## config.mk

```make
export PLATFORM = asap7
export DESIGN_NAME = move_sequencer
export DESIGN_NICKNAME = d
export VERILOG_FILES = /design/src/rtl/move_seq_pkg.sv /design/src/rtl/move_sequencer_dwell_timer.sv /design/src/rtl/move_sequencer.sv
export SDC_FILE = /design/constraint.sdc
export NUM_CORES = 1
export LEC_CHECK = 0
export BUFFER_PORTS_ARGS = -buffer_cell BUFx2_ASAP7_75t_R
export CAP_MARGIN = 20
export CORE_ASPECT_RATIO = 1.25
export CORE_MARGIN = 1
export CORE_UTILIZATION = 60
export CORNER = WC
export CTS_BUF_LIST = BUFx8_ASAP7_75t_R BUFx16f_ASAP7_75t_R
export DETAILED_ROUTE_END_ITERATION = 6
export GPL_TIMING_DRIVEN = 0
export PLACE_DENSITY = 0.89
export SETUP_SLACK_MARGIN = 50.0
export SLEW_MARGIN = 20
export SYNTH_ARGS = -nofsm -noshare
export SYNTH_HDL_FRONTEND = slang
export SYNTH_SLANG_ARGS = --single-unit
```

## constraint.sdc

```tcl
# times in ps, capacitances in fF
create_clock -name CLOCK50 -period 1160 [get_ports CLOCK50]
set_clock_uncertainty 10 [all_clocks]
set_input_delay 116 -clock CLOCK50 [delete_from_list [all_inputs] [get_ports CLOCK50]]
set_output_delay 116 -clock CLOCK50 [all_outputs]
set_load 0.5 [all_outputs]
```

## src/rtl/move_seq_pkg.sv

```systemverilog
// Shared types for the move sequencer: controller states and the stored move format.
package move_seq_pkg;

    localparam int TORQUE_W = 9;
    localparam int MOVE_W   = 2 * TORQUE_W;

    typedef enum logic {
        IDLE = 1'b0,
        PLAY = 1'b1
    } state_t;

    typedef struct packed {
        logic [TORQUE_W-1:0] left;
        logic [TORQUE_W-1:0] right;
    } move_t;

endpackage

```

## src/rtl/move_sequencer_dwell_timer.sv

```systemverilog
// Free-running dwell counter for playback. expire pulses on the last cycle of each
// DWELL_CYCLES window and the count wraps so consecutive moves get equal dwell.
module dwell_timer #(
    parameter int DWELL_CYCLES = 50_000_000
) (
    input  logic CLOCK50,
    input  logic reset,
    input  logic start,
    input  logic abort,
    output logic expire
);

    localparam int CNT_W = (DWELL_CYCLES > 1) ? $clog2(DWELL_CYCLES) : 1;
    localparam logic [CNT_W-1:0] LAST = CNT_W'(DWELL_CYCLES - 1);

    logic [CNT_W-1:0] cnt;
    logic             active;

    assign expire = active && (cnt == LAST);

    // NOTE: sequential state uses non-blocking assignments so every register samples pre-edge values.
    always_ff @(posedge CLOCK50) begin
        if (reset || abort) begin
            active <= 1'b0;
            cnt    <= '0;
        end else if (start) begin
            active <= 1'b1;
            cnt    <= '0;
        end else if (active) begin
            cnt <= expire ? '0 : cnt + CNT_W'(1);
        end
    end

endmodule

```

## src/rtl/move_sequencer.sv

```systemverilog
// Records torque moves from SW and plays them back on LEDR, one move per dwell window.
module move_sequencer
    import move_seq_pkg::*;
#(
    parameter int DEPTH        = 16,
    parameter int DWELL_CYCLES = 50_000_000
) (
    input  logic                    CLOCK50,
    input  logic                    reset,
    input  logic                    save,
    input  logic                    execute,
    input  logic                    clear,
    input  logic                    delete,
    input  logic [MOVE_W-1:0]       SW,
    output logic [MOVE_W-1:0]       LEDR,
    output logic [3:0]              LEDG,
    output logic [$clog2(DEPTH):0]  count
);

    localparam int IDX_W = (DEPTH > 1) ? $clog2(DEPTH) : 1;
    localparam int CNT_W = $clog2(DEPTH) + 1;

    state_t           state, state_n;
    logic [IDX_W-1:0] index, index_n, index_inc;
    logic [CNT_W-1:0] count_n;
    move_t            ledr, ledr_n;
    logic             done, done_n;
    logic [2:0]       flags;
    logic             wr_en, timer_start, timer_abort, expire;
    move_t            mem [DEPTH];

    assign index_inc = index + IDX_W'(1);
    assign LEDR      = ledr;
    assign LEDG      = {flags, done};

    dwell_timer #(.DWELL_CYCLES(DWELL_CYCLES)) u_dwell_timer (
        .CLOCK50 (CLOCK50),
        .reset   (reset),
        .start   (timer_start),
        .abort   (timer_abort),
        .expire  (expire)
    );

    always_comb begin
        // NOTE: every output gets a default first, so no path leaves a variable unassigned (no latches).
        state_n     = state;
        count_n     = count;
        index_n     = index;
        ledr_n      = ledr;
        done_n      = done;
        wr_en       = 1'b0;
        timer_start = 1'b0;
        timer_abort = 1'b0;

        if (clear) begin
            state_n     = IDLE;
            count_n     = '0;
            index_n     = '0;
            ledr_n      = '0;
            done_n      = 1'b0;
            timer_abort = 1'b1;
        end else begin
            unique case (state)
                IDLE: begin
                    // Priority is on the raw pulse: a refused execute still masks delete/save.
                    if (execute) begin
                        if (count != '0) begin
                            state_n     = PLAY;
                            index_n     = '0;
                            ledr_n      = mem[0];
                            done_n      = 1'b0;
                            timer_start = 1'b1;
                        end
                    end else if (delete) begin
                        if (count != '0) begin
                            count_n = count - CNT_W'(1);
                            done_n  = 1'b0;
                        end
                    end else if (save) begin
                        if (count != CNT_W'(DEPTH)) begin
                            wr_en   = 1'b1;
                            count_n = count + CNT_W'(1);
                            done_n  = 1'b0;
                        end
                    end
                end
                PLAY: begin
                    if (expire) begin
                        if (CNT_W'(index) + CNT_W'(1) == count) begin
                            state_n     = IDLE;
                            index_n     = '0;
                            ledr_n      = '0;
                            done_n      = 1'b1;
                            timer_abort = 1'b1;
                        end else begin
                            index_n = index_inc;
                            ledr_n  = mem[index_inc];
                        end
                    end
                end
                default: state_n = IDLE;
            endcase
        end
    end

    always_ff @(posedge CLOCK50) begin
        if (reset) begin
            state <= IDLE;
            count <= '0;
            index <= '0;
            ledr  <= '0;
            done  <= 1'b0;
            flags <= 3'b001;
        end else begin
            state <= state_n;
            count <= count_n;
            index <= index_n;
            ledr  <= ledr_n;
            done  <= done_n;
            flags <= {count_n == CNT_W'(DEPTH), state_n == PLAY, count_n == '0};
        end
    end

    // NOTE: storage has no reset; count gates every read, so stale entries are never shown.
    always_ff @(posedge CLOCK50) begin
        if (wr_en) begin
            mem[count[IDX_W-1:0]] <= move_t'(SW);
        end
    end

endmodule

```

* After elaboration in Yosys (flattened, before gate mapping) *
Memories as Yosys holds them, arrays and structs flattened.
Index checks and enable logic that the tools add are counted.

word-level totals
  register bits after elaboration = 59
  RAM bits = 288
  input bits = 24
  output and inout bits = 27
  memories = 1

cells by class
  $add $sub $neg = 5
  equality and inequality tests = 10
  muxes and demuxes = 46
  bitwise operators = 1
  reduce and logical (&&, ||, !) cells = 8

memory list
  memory  words  bits a word  read ports  clocked after Yosys merged registers in  wr ports  RTL line              source
  mem     16     18           2           0                                        1         move_sequencer.sv:30  move_t mem [DEPTH];

operator list
  kind                                                                number
  18-bit two-way mux                                                  4
  18-bit case mux with 2 select lines                                 1
  5-bit two-way mux                                                   7
  26-bit by 1-bit adder with 26-bit output, second input constant     1
  26-bit == test, second input constant                               1
  1-bit two-way mux                                                   26
  26-bit two-way mux                                                  1
  4-bit two-way mux                                                   4
  4-bit != test, second input constant                                2
  4-bit case mux with 2 select lines                                  1
  4-bit by 1-bit adder with 5-bit output, second input constant       1
  5-bit by 1-bit adder with 5-bit output, second input constant       1
  5-bit == test                                                       1
  5-bit == test, second input constant                                1
  5-bit zero test                                                     1
  5-bit != test, second input constant                                1
  5-bit nonzero test                                                  1
  5-bit by 1-bit subtractor with 5-bit output, second input constant  1
  4-bit by 1-bit adder with 4-bit output, second input constant       1
  2-bit by 1-bit != test with 1-bit output, second input constant     2
  2-bit != test, second input constant                                2
  1-bit case mux with 2 select lines                                  2
  4-bit AND reduction                                                 1
  2-bit OR reduction                                                  2
  4 further kinds                                                     4

* Longest topological paths before layout *
Gate-level depths: netlist of run 1.

  depth after elaboration = 9
  gate-level depth with buffers = 9

* Cells and area by module *
Synthesis of run 1 repeated with hierarchy kept, for this count alone.

second synthesis, totals
  cell total of the unflattened synthesis = 1721
  area total of the unflattened synthesis = 237.814 um2

modules (own cells, without submodules)
  module          instances  cells an instance  area an instance (um2)  sequential area each (um2)
  move_sequencer  1          1598               219.983                 93.020
  dwell_timer     1          123                17.831                  7.873

* Least setup slack after synthesis of run 1 *
Ideal clock, no wire load.

  kind = input to register
  start point = input port clear
  end point = memory mem[0][8] (netlist bit)
  library setup time = 28.3 ps
  data arrival time = 531.6 ps
  data required time = 1121.7 ps
  slack = 590.1 ps
  stages on the path = 8
  buffers on the path = 3
  path through = BUFx2 -> OR5x1 -> OR4x1 -> OR2x2 -> BUFx2 -> BUFx2 -> NAND2x1 -> OA21x2

between the ends
  longest elaborated chain between the ends = 3

ends and longest elaborated chain
  element                                  RTL line               source
  start, declared                          move_sequencer.sv:12   input logic clear,
  1-bit two-way mux                        move_sequencer.sv:55   if (clear) begin
  1-bit two-way mux                        move_sequencer.sv:126  if (wr_en) begin
  1-bit two-way mux (implied by the code)  move_sequencer.sv:127  mem[count[IDX_W-1:0]] <= move_t'(SW);
  end, declared                            move_sequencer.sv:30

No other way between the ends.

* Final worst setup path of run 1 *
  start point = register u_dwell_timer.active
  end point = register ledr (netlist bit LEDR[7])

between the ends
  longest elaborated chain between the ends = 3

ends and longest elaborated chain
  element                                                    RTL line                          source
  start, declared                                            move_sequencer_dwell_timer.sv:17  logic active;
  start signal, assigned                                     move_sequencer_dwell_timer.sv:24  active <= 1'b0;
  start signal, assigned                                     move_sequencer_dwell_timer.sv:27  active <= 1'b1;
  1-bit logical AND                                          move_sequencer_dwell_timer.sv:19  assign expire = active && (cnt == LAST);
  2-bit by 1-bit != test with 1-bit output (no source line)  --
  3-bit AND reduction (no source line)                       --
  end signal, assigned                                       move_sequencer.sv:118             ledr <= ledr_n;
  end, declared                                              move_sequencer.sv:26              move_t ledr, ledr_n;

No other way between the ends.
A chain may end at the register's enable or synchronous reset.

==> impl_metrics.py, run 1 <==
metrics = {
    "synthesis": {
        "yosysTopAreaCell": "DFFHQNx1",
        "netlist_instances": 1671,
        "synth_top_area_share_pct": 44.54,
        "yosysWarnings": 1,
        "ys_seq_area_share_pct": 44.54,
        "synth-seq-cells": 346,
        "ys.flop_type": "DFFHQNx1",
        "netlist_area_um2": 226.5,
        "ys_async_sr_fraction_pct": 0,
        "synthTopCellsByArea": "DFFHQNx1 (45%), OA21x2 (9.2%), NAND2x1 (7.9%)",
        "synth.avg_cell_area_um2": 0.1356,
        "synth_fp_nets": 1695,
        "yosysUniqueCellTypes": 34,
    },
    "floorplan": {
        "die-height_um": 23.72,
        "core_area_um2": 374.4,
        "io_pins": 51,
        "die_area_um2": 459.7,
        "die_x_um": 19.38,
        "initial_utilization_pct": 60.50,
        "fp-row-count": 80,
    },
    "route": {
        "wl_m3_um": 2779,
        "wl_m2_um": 1655,
        "drt_pass1_iterations": 4,
        "wl_um": 5233,
        "routedWlPerCell_um": 2.737,
        "drtIter0Drc": 381,
        "ant_nets": 0,
        "drc": 0,
        "dr_total_vias": 15920,
        "dr_wl_m4_um": 600,
        "via_per_inst": 8.324,
    },
    "clocking": {
        "cts_inserted_buffers": 19,
        "cts_sinks": 346,
        "cts_tree": "done",
        "hold_buffers": 0,
        "h-tree-depth": 1,
        "ctsResizeCount": 0,
        "clock_path_buffers": 3,
        "cts-root-buf": "BUFx8",
        "cts_setup_buffers": 0,
        "clk_latency_ps": 130,
        "clk_pin_slew_worst_paths_ps": 28,
    },
    "cells_and_area": {
        "final_cells": 1912,
        "n_antenna_cell": 0,
        "final_cell_mix": "DFFHQNx1 (346), NAND2x1 (205), OA21x2 (205)",
        "fillers": 1770,
        "nNetsFinal": 1764,
        "final_common_cell": "DFFHQNx1",
        "drive_above_1_share_pct": 32.59,
        "area_delta_synth_final_pct": 6.797,
    },
    "sta": {
        "finalHoldViolCount": 0,
        "maxSlewViolCount": 0,
        "fmax_mhz": 1630,
        "min_period_ps": 613.4,
        "final-setup-viol-count": 0,
        "worst_slew_pin_slew_ps": 173.2,
        "min_period_over_period_pct": 52.88,
        "rsz0062_at_grt": "false",
        "setup-tns-final_ps": 0,
        "slew_headroom_pct": 45.87,
        "fin_ws_ps": 546.6,
    },
    "pwr": {
        "power_density_mw_per_mm2": 2187,
        "leakagePower_uw": 3.352,
        "total_power_uw": 529.2,
        "ir_drop_v": 0.001071,
    },
    "global_routing": {
        "grt_pass1_wl_um": 7808,
        "grt_pass1_vias": 14300,
        "grt_start_max_net_pins": 26,
        "grt_overflow": 0,
        "track_usage_pct": 13.51,
    },
    "worst_setup_path": {
        "start_kind": "flop",
        "arrival_ps": 707,
        "crit_required_ps": 1254,
        "worst-setup-path-type": "reg2reg",
        "path_max_fanout": 10,
        "end_kind": "flop",
    },
    "run": {
        "maxCapViolCount": 0,
    },
    "placement": {
        "place_inst": 1879,
        "portBuffers": 48,
        "place_hpwl_um": 3941,
        "place_congestion": 0.6175,
        "pre_cts_ws_ps": 544.5,
    },
    "run_status": {
        "status": "completed",
    },
    "worst_hold_path": {
        "hold_path_class": "in2reg",
    },
}
-- where the power goes --
group / leakage (uW) / switching, uW / internal (uW) / total (uW)
sequential: 1.11 / 6.89 / 292 / 300
clock: 0.151 / 95.5 / 95.1 / 191
combinational: 2.09 / 16.3 / 20.6 / 38.9
total: 3.35 / 119 / 407 / 529
-- stage by stage --
| step | hold slack, ps | util (%) | cell area (um^2) |
|---|---|---|---|
| final | 13.41 | 64.61 | 241.9 |
| after detailed placement | 84.93 | 62.68 | 234.7 |
| after floorplan | 75.23 | - | 226.5 |
| after CTS | 15.57 | 64.61 | 241.9 |
| after global placement | 83.51 | 62.68 | 234.7 |
| after global routing | 10.83 | 64.61 | 241.9 |
-- sequential cells by signal (all words and copies together) (netlist names) --
register              cells
u_dwell_timer.active      1
flags                     3
count                     5
LEDR                     18
done                      1
u_dwell_timer.cnt        26
index                     4
mem                     288
-- cells by family (layout without fill, tap and decap cells) --
logic type	Yosys count	after routing	share of synthesized area, %
compound gates	597	597	28.54
simple gates	515	515	20.29
flops	346	346	44.54
buf+inv	202	283	5.857
xor+xnor	11	11	0.7788
-- cells in the mapped netlist (25+ instances only) --
library cell	n
OR3x1	40
BUFx2	143
AO32x1	43
OA22x2	27
OA211x2	37
OAI22x1	25
AO21x1	183
OA21x2	205
NOR2x1	145
NAND2x1	205
AND3x1	33
OR2x2	25
DFFHQNx1	346
AND2x2	30
INVx1	53
-- final timing paths --
check / from / to / slack, ps / cells past startpoint
worst max register to register: u_dwell_timer.active / LEDR[7] / 547 / 7
worst min-delay path: reset / count[1] / 13 / 2
worst min register to register: u_dwell_timer.cnt[21] / u_dwell_timer.cnt[21] / 87 / 1
worst max-delay path: u_dwell_timer.active / LEDR[7] / 547 / 7
-- worst max-delay path, stage by stage (launching register included) --
cell      delay (ps)
DFFHQNx1         106
OR5x1             97
OR3x1             82
OR5x1             97
AND2x2            59
NOR3x1            30
BUFx2             56
AO22x1            45
-- layout make-up --
| class | instances | area (um^2) | area share, % |
|---|---|---|---|
| multi-input cells | 1123 | 112.4 | 46.45 |
| inverters | 53 | 2.318 | 0.9582 |
| flip-flops and latches | 346 | 100.9 | 41.70 |
| well taps | 160 | 4.666 | 1.929 |
| plain buffers | 149 | 10.95 | 4.526 |
| repair buffers | 48 | 3.499 | 1.446 |
| clock inverters | 10 | 0.7290 | 0.3013 |
| clock buffers | 23 | 6.503 | 2.688 |
-- layer usage --
metal | track usage [%] | vias to the layer above | share of wire, %
M1 | - | 5950 | -
M2 | 29.18 | 8713 | 32
M3 | 30.59 | 1130 | 53
M4 | 1.852 | 123 | 11
M5 | 3.564 | 0 | 3.8
M6 | 0 | 0 | 0
M7 | 0 | - | 0
Note: power is estimated with default switching activity, not from simulation.
==> run 2: changes to the inputs <==
--- a/config.mk
+++ b/config.mk
@@ -9,12 +9,12 @@
 export CAP_MARGIN = 20
 export CORE_ASPECT_RATIO = 1.25
 export CORE_MARGIN = 1
-export CORE_UTILIZATION = 60
+export CORE_UTILIZATION = 56
 export CORNER = WC
 export CTS_BUF_LIST = BUFx8_ASAP7_75t_R BUFx16f_ASAP7_75t_R
 export DETAILED_ROUTE_END_ITERATION = 6
 export GPL_TIMING_DRIVEN = 0
-export PLACE_DENSITY = 0.89
+export PLACE_DENSITY = 0.88
 export SETUP_SLACK_MARGIN = 50.0
 export SLEW_MARGIN = 20
 export SYNTH_ARGS = -nofsm -noshare
==> constraint.sdc (replaced) <==
# times in ps, capacitances in fF
create_clock -name CLOCK50 -period 507 [get_ports CLOCK50]
set_clock_uncertainty 10 [all_clocks]
set_input_delay 50.7 -clock CLOCK50 [delete_from_list [all_inputs] [get_ports CLOCK50]]
set_output_delay 50.7 -clock CLOCK50 [all_outputs]
set_load 0.5 [all_outputs]
==> run 2 against run 1 <==
The flow now finishes with violations (setup timing); global-route usage grew 1.0 points; total power grew 140%; critical path depth grew 1; core utilization grew 8.7 points; combinational power grew to 2.8 times the previous value; wire length grew 34%; sequential power grew 130%; die area grew 6.5%; register-to-register slack lost 560 ps; sequential share of layout area shrank 7.0 points; clock power grew 140%; worst hold slack lost 8.0 ps.
==> impl_metrics.py, run 2 (synthesized netlist as in run 1, its figures left out) <==
metrics = {
    "worst_setup_path": {
        "worst-setup-path-type": "reg2reg",
        "crit_top_cell": "BUFx4f",
        "crit_buf_inv": 3,
        "crit_required_ps": 618,
        "end_kind": "flop",
        "worst_path_largest_cell_delay_ps": 87,
        "path_cells": "BUFx4f -> BUFx2 -> NAND2x2 -> BUFx4f -> OAI22x1 -> OR3x1 -> AO32x1 -> AO22x2",
        "path_max_fanout": 10,
        "arrival_ps": 629,
        "crit_slowest_cell": "DFFHQNx1",
        "r2r_slack_ps": -11,
        "crit_family": "buffers and inverters",
        "setup.worst_path.start": "index[0]",
        "timing.rr.start": "index[0]",
        "start_kind": "flop",
    },
    "sta": {
        "worst_slew_pin_slew_ps": 123.1,
        "whs_ps": 5.436,
        "fin_ws_ps": -10.82,
        "finalHoldViolCount": 0,
        "min_period_over_period_pct": 102.1,
        "min_period_ps": 517.8,
        "maxSlewViolCount": 0,
        "slew_headroom_pct": 61.52,
        "rsz0062_at_grt": "true",
        "fmax_mhz": 1931,
        "final-setup-viol-count": 16,
    },
    "global_routing": {
        "grt_overflow": 0,
        "grt_start_max_net_pins": 25,
        "track_usage_pct": 14.51,
        "grt_pass1_vias": 15870,
        "grt_pass1_wl_um": 8927,
    },
    "placement": {
        "place_congestion": 0.6325,
        "place_hpwl_um": 3975,
        "pre_cts_ws_ps": -89.38,
        "portBuffers": 48,
    },
    "route": {
        "dr_wl_m4_um": 908,
        "routedWlPerCell_um": 3.337,
        "drtIter0Drc": 366,
        "drt_pass1_iterations": 4,
        "top_layer": "M7",
        "wl_um": 7012,
        "via_per_inst": 8.803,
        "wl_m2_um": 1875,
        "wl_m3_um": 3726,
        "drc": 0,
        "dr_total_vias": 18500,
        "ant_nets": 0,
    },
    "cells_and_area": {
        "n_antenna_cell": 0,
        "nNetsFinal": 1949,
        "final_cell_mix": "DFFHQNx1 (346), OA21x2 (205), AO21x1 (183)",
        "fin_util_pct": 73.31,
        "area_delta_synth_final_pct": 28.46,
        "final_common_cell": "DFFHQNx1",
        "largest_reg_flops": 288,
        "drive_above_1_share_pct": 52.25,
    },
    "floorplan": {
        "core_area_um2": 396.9,
        "fp-row-count": 82,
        "initial_utilization_pct": 57.07,
        "die_area_um2": 489.5,
        "io_pins": 51,
        "die_x_um": 19.99,
        "die-height_um": 24.49,
    },
    "clocking": {
        "clk_pin_slew_worst_paths_ps": 27,
        "clock_path_buffers": 3,
        "cts_tree": "done",
        "cts_sinks": 346,
        "cts-root-buf": "BUFx8",
        "clk_latency_ps": 137,
        "cts_inserted_buffers": 20,
        "h-tree-depth": 1,
    },
    "run_status": {
        "failed_checks": "setup timing",
        "status": "finished with violations",
    },
    "run": {
        "maxCapViolCount": 0,
    },
    "pwr": {
        "leakagePower_uw": 4.834,
        "power_density_mw_per_mm2": 4355,
        "ir_drop_v": 0.002452,
    },
    "worst_hold_path": {
        "hold_path_class": "in2reg",
        "hold_start": "SW[13]",
    },
}
==> run 2: through the flow <==
stage | TNS (ps) | total power (uW) | area (um^2) | instances
6_report | -66.92 | 1267 | 291.0 | 2101
5_1_grt | -435.0 | 1278 | 291.0 | 2101
4_1_cts | 0 | 1244 | 267.2 | 2036
3_5_place_dp | -5987 | 790.8 | 238.3 | 1883
3_3_place_gp | -5437 | 789.2 | 238.3 | 1883
2_1_floorplan | -1631 | 773.7 | 230.0 | 1671
==> run 2: repair_timing <==
| action | in CTS | in global routing |
|---|---|---|
| setup endpoints to repair | 341 | 331 |
| gates cloned | 13 | 18 |
| setup buffers | 62 | 47 |
| pin swaps | 48 | 32 |
| hold buffers | 44 | 0 |
| gates resized for setup | 234 | 347 |
| endpoints found under the hold margin | 114 | 0 |
==> run 2: path summary, 6_finish.rpt <==
| check | end | cells past startpoint |
|---|---|---|
| max | LEDR[7] | 8 |
| min | mem[11][13] | 4 |
| max reg2reg | LEDR[7] | 8 |
| min reg2reg | mem[6][3] | 2 |
==> run 2: worst min-delay path: stages <==
cell	delay, ps
BUFx2	23
BUFx2	28
BUFx2	37
AO21x1	34
==> run 2: per-layer routing <==
metal	vias to the layer above	global-route usage (%)
M1	6319	-
M6	8	0.05037
M7	-	0.3252
M3	1834	32.73
M5	16	4.841
M2	9919	30.04
M4	399	2.277
==> run 2: area by class of cell <==
class                           count  area (um^2)
Sequential cell                   346        100.9
Multi-Input combinational cell   1125        127.7
Fill cell                        1343        105.9
Inverter                           53        2.479
Buffer                            149        20.02
Clock inverter                     10        1.487
Timing Repair Buffer              230        26.81
Clock buffer                       24        6.823
Tap cell                          164        4.782
==> run 2: report_power, final <==
group	leakage (uW)	internal [uW]	total [uW]	switching [uW]
Sequential	1.11	667	691	22.8
Clock	0.162	231	466	235
Combinational	3.56	61.3	110	45.5
==> run 3: changes to the inputs <==
--- a/config.mk
+++ b/config.mk
@@ -7,14 +7,16 @@
 export LEC_CHECK = 0
 export BUFFER_PORTS_ARGS = -buffer_cell BUFx2_ASAP7_75t_R
 export CAP_MARGIN = 20
+export CELL_PAD_IN_SITES_DETAIL_PLACEMENT = 1
+export CELL_PAD_IN_SITES_GLOBAL_PLACEMENT = 2
 export CORE_ASPECT_RATIO = 1.25
 export CORE_MARGIN = 1
-export CORE_UTILIZATION = 56
+export CORE_UTILIZATION = 38
 export CORNER = WC
 export CTS_BUF_LIST = BUFx8_ASAP7_75t_R BUFx16f_ASAP7_75t_R
 export DETAILED_ROUTE_END_ITERATION = 6
 export GPL_TIMING_DRIVEN = 0
-export PLACE_DENSITY = 0.88
+export PLACE_DENSITY = 0.87
 export SETUP_SLACK_MARGIN = 50.0
 export SLEW_MARGIN = 20
 export SYNTH_ARGS = -nofsm -noshare
==> run 3 against run 2 <==
The run still ends with setup timing unresolved; total power decreased by 1.3%; count of clock-buffer cells in the layout decreased by 2; fmax decreased by 0.92%; die area increased by 43%; global-route usage decreased by 3.1 points; core utilization decreased by 24 points; design area decreased by 0.80%; highest routed layer unchanged.
==> impl_metrics.py, run 3 (synthesized netlist as in run 1, its figures left out) <==
metrics = {
    "run_status": {
        "status": "finished with violations",
        "failed_checks": "setup timing",
    },
    "floorplan": {
        "die_x_um": 23.84,
        "initial_utilization_pct": 38.55,
        "core_area_um2": 587.6,
        "die_area_um2": 698.4,
        "die-height_um": 29.30,
        "fp-row-count": 100,
        "io_pins": 51,
    },
    "pwr": {
        "clockPowerShare_pct": 36.3,
        "switching_share_pct": 24.04,
        "power_frac_comb_pct": 8.6,
        "p_switching_uw": 300.6,
        "ir_drop_v": 0.002489,
        "leakagePower_uw": 4.726,
        "p_int_uw": 944.9,
        "pwr-share-seq_pct": 55.2,
        "power_density_mw_per_mm2": 4331,
        "total_power_uw": 1250,
    },
    "route": {
        "dr_total_vias": 17090,
        "drt_pass1_iterations": 4,
        "ant_nets": 0,
        "wl_um": 6858,
        "routedWlPerCell_um": 3.241,
        "drc": 0,
        "drtIter0Drc": 396,
        "via_per_inst": 8.078,
    },
    "cells_and_area": {
        "area_delta_synth_final_pct": 27.44,
        "final_cell_mix": "DFFHQNx1 (346), OA21x2 (205), AO21x1 (183)",
        "final_cells": 2116,
        "seq_area_um2": 100.9,
        "fin_util_pct": 49.13,
        "n_antenna_cell": 0,
        "largest_reg_flops": 288,
        "fillers": 3432,
        "final_common_cell": "DFFHQNx1",
        "nNetsFinal": 1926,
        "multi_input_area_um2": 128.3,
        "finalInstanceArea_um2": 288.7,
        "drive_above_1_share_pct": 52.56,
    },
    "sta": {
        "slew_headroom_pct": 59.22,
        "fmax_mhz": 1913,
        "worst_slew_pin_slew_ps": 130.5,
        "fin_ws_ps": -15.63,
        "rsz0062_at_grt": "true",
        "final-setup-viol-count": 32,
        "finalHoldViolCount": 0,
        "maxSlewViolCount": 0,
        "min_period_ps": 522.6,
        "min_period_over_period_pct": 103.1,
    },
    "global_routing": {
        "track_usage_pct": 11.41,
        "grt_start_max_net_pins": 25,
        "grt_overflow": 0,
        "grt_pass1_vias": 15930,
        "grt_pass1_wl_um": 9769,
    },
    "placement": {
        "place_inst": 1919,
        "place_congestion": 0.6158,
        "place_hpwl_um": 4597,
        "pre_cts_ws_ps": -108.9,
        "placed_cell_area_um2": 239.3,
        "portBuffers": 48,
    },
    "worst_setup_path": {
        "worst-setup-path-type": "reg2reg",
        "reg2regPathDepth": 7,
        "end_kind": "flop",
        "worst_path_largest_cell_delay_ps": 95,
        "timing.rr.start": "u_dwell_timer.cnt[2]",
        "path_cells": "OR5x1 -> OR3x2 -> OR5x2 -> AND2x4 -> BUFx12f -> OR3x1 -> AOI21x1",
        "crit_required_ps": 600,
        "worstReg2RegEnd": "index[3]",
        "crit_buf_inv": 1,
        "arrival_ps": 615,
        "crit_slowest_cell": "OR5x2",
        "crit_family": "simple AND/OR/NAND/NOR gates",
        "path_max_fanout": 10,
        "r2r_slack_ps": -16,
        "start_kind": "flop",
    },
    "worst_hold_path": {
        "hold_start": "SW[6]",
        "hold_path_class": "in2reg",
        "holdPathStages": 4,
        "min_to": "mem[9][6]",
    },
    "clocking": {
        "clk_latency_ps": 134,
        "cts-root-buf": "BUFx8",
        "cts_inserted_buffers": 20,
        "cts_sinks": 346,
        "cts_tree": "done",
        "h-tree-depth": 1,
        "clock_path_buffers": 3,
        "clk_pin_slew_worst_paths_ps": 27,
    },
    "run": {
        "maxCapViolCount": 0,
    },
}
run 3: changes by cell type in the layout (fill, tap and decap cells not counted), sizes merged:
cell	before	now
INV	60	65
CKINVDC	3	2
BUF	403	378
run 3: worst max path at each step:
stage | from | end | depth (start not counted)
floorplan | u_dwell_timer.active | u_dwell_timer.cnt[18] | 7
global placement | index[1] | LEDR[17] | 8
detailed placement | index[1] | LEDR[17] | 8
CTS | u_dwell_timer.cnt[1] | u_dwell_timer.cnt[18] | 7
global route | u_dwell_timer.cnt[2] | u_dwell_timer.cnt[18] | 7
finish | u_dwell_timer.cnt[2] | index[3] | 7
run 3: final cells by class:
cell class	instances	share of cell area, %
clock inverters	14	0.5253
well taps	200	2.020
clock buffers	22	2.192
repair buffers	207	8.187
inverters	53	0.8535
multi-input cells	1125	44.46
plain buffers	149	6.813
flip-flops and latches	346	34.95
run 3: stage by stage:
stage,hold WS [ps],setup TNS (ps)
after floorplan,53.42,-1631
after global placement,83.88,-7501
after detailed placement,85.72,-9210
after CTS,1.000,-332.0
after global routing,1.434,-505.7
final,5.888,-183.7
run 3: tightest hold or removal path: stages:
cell	delay (ps)
BUFx2	23
BUFx2	29
BUFx2	36
AO21x1	34
run 3: what timing repair did:
| action | CTS | global route |
|---|---|---|
| setup buffers | 61 | 27 |
| gates resized for setup | 374 | 178 |
| hold buffers | 44 | 0 |
| endpoints found under the hold margin | 114 | 0 |
| setup endpoints to repair | 342 | 338 |
| gates cloned | 25 | 4 |
| pin swaps | 27 | 33 |
run 3: power by group through the flow:
stage	Sequential [uW]	Clock, uW	Combinational [uW]
6_report	690	453	107
5_1_grt	690	470	111
2_1_floorplan	703	0	71.1
3_5_place_dp	705	0	88.1
4_1_cts	689	451	104
3_3_place_gp	705	0	86.9
run 3: per-layer routing:
metal	global-route usage (%)	vias up	routed length, um
M1	-	6275	-
M2	23.81	9806	2344
M3	26.44	862	3779
M4	1.808	138	478
M5	2.644	6	230
M6	0	6	1
M7	0.1111	-	24
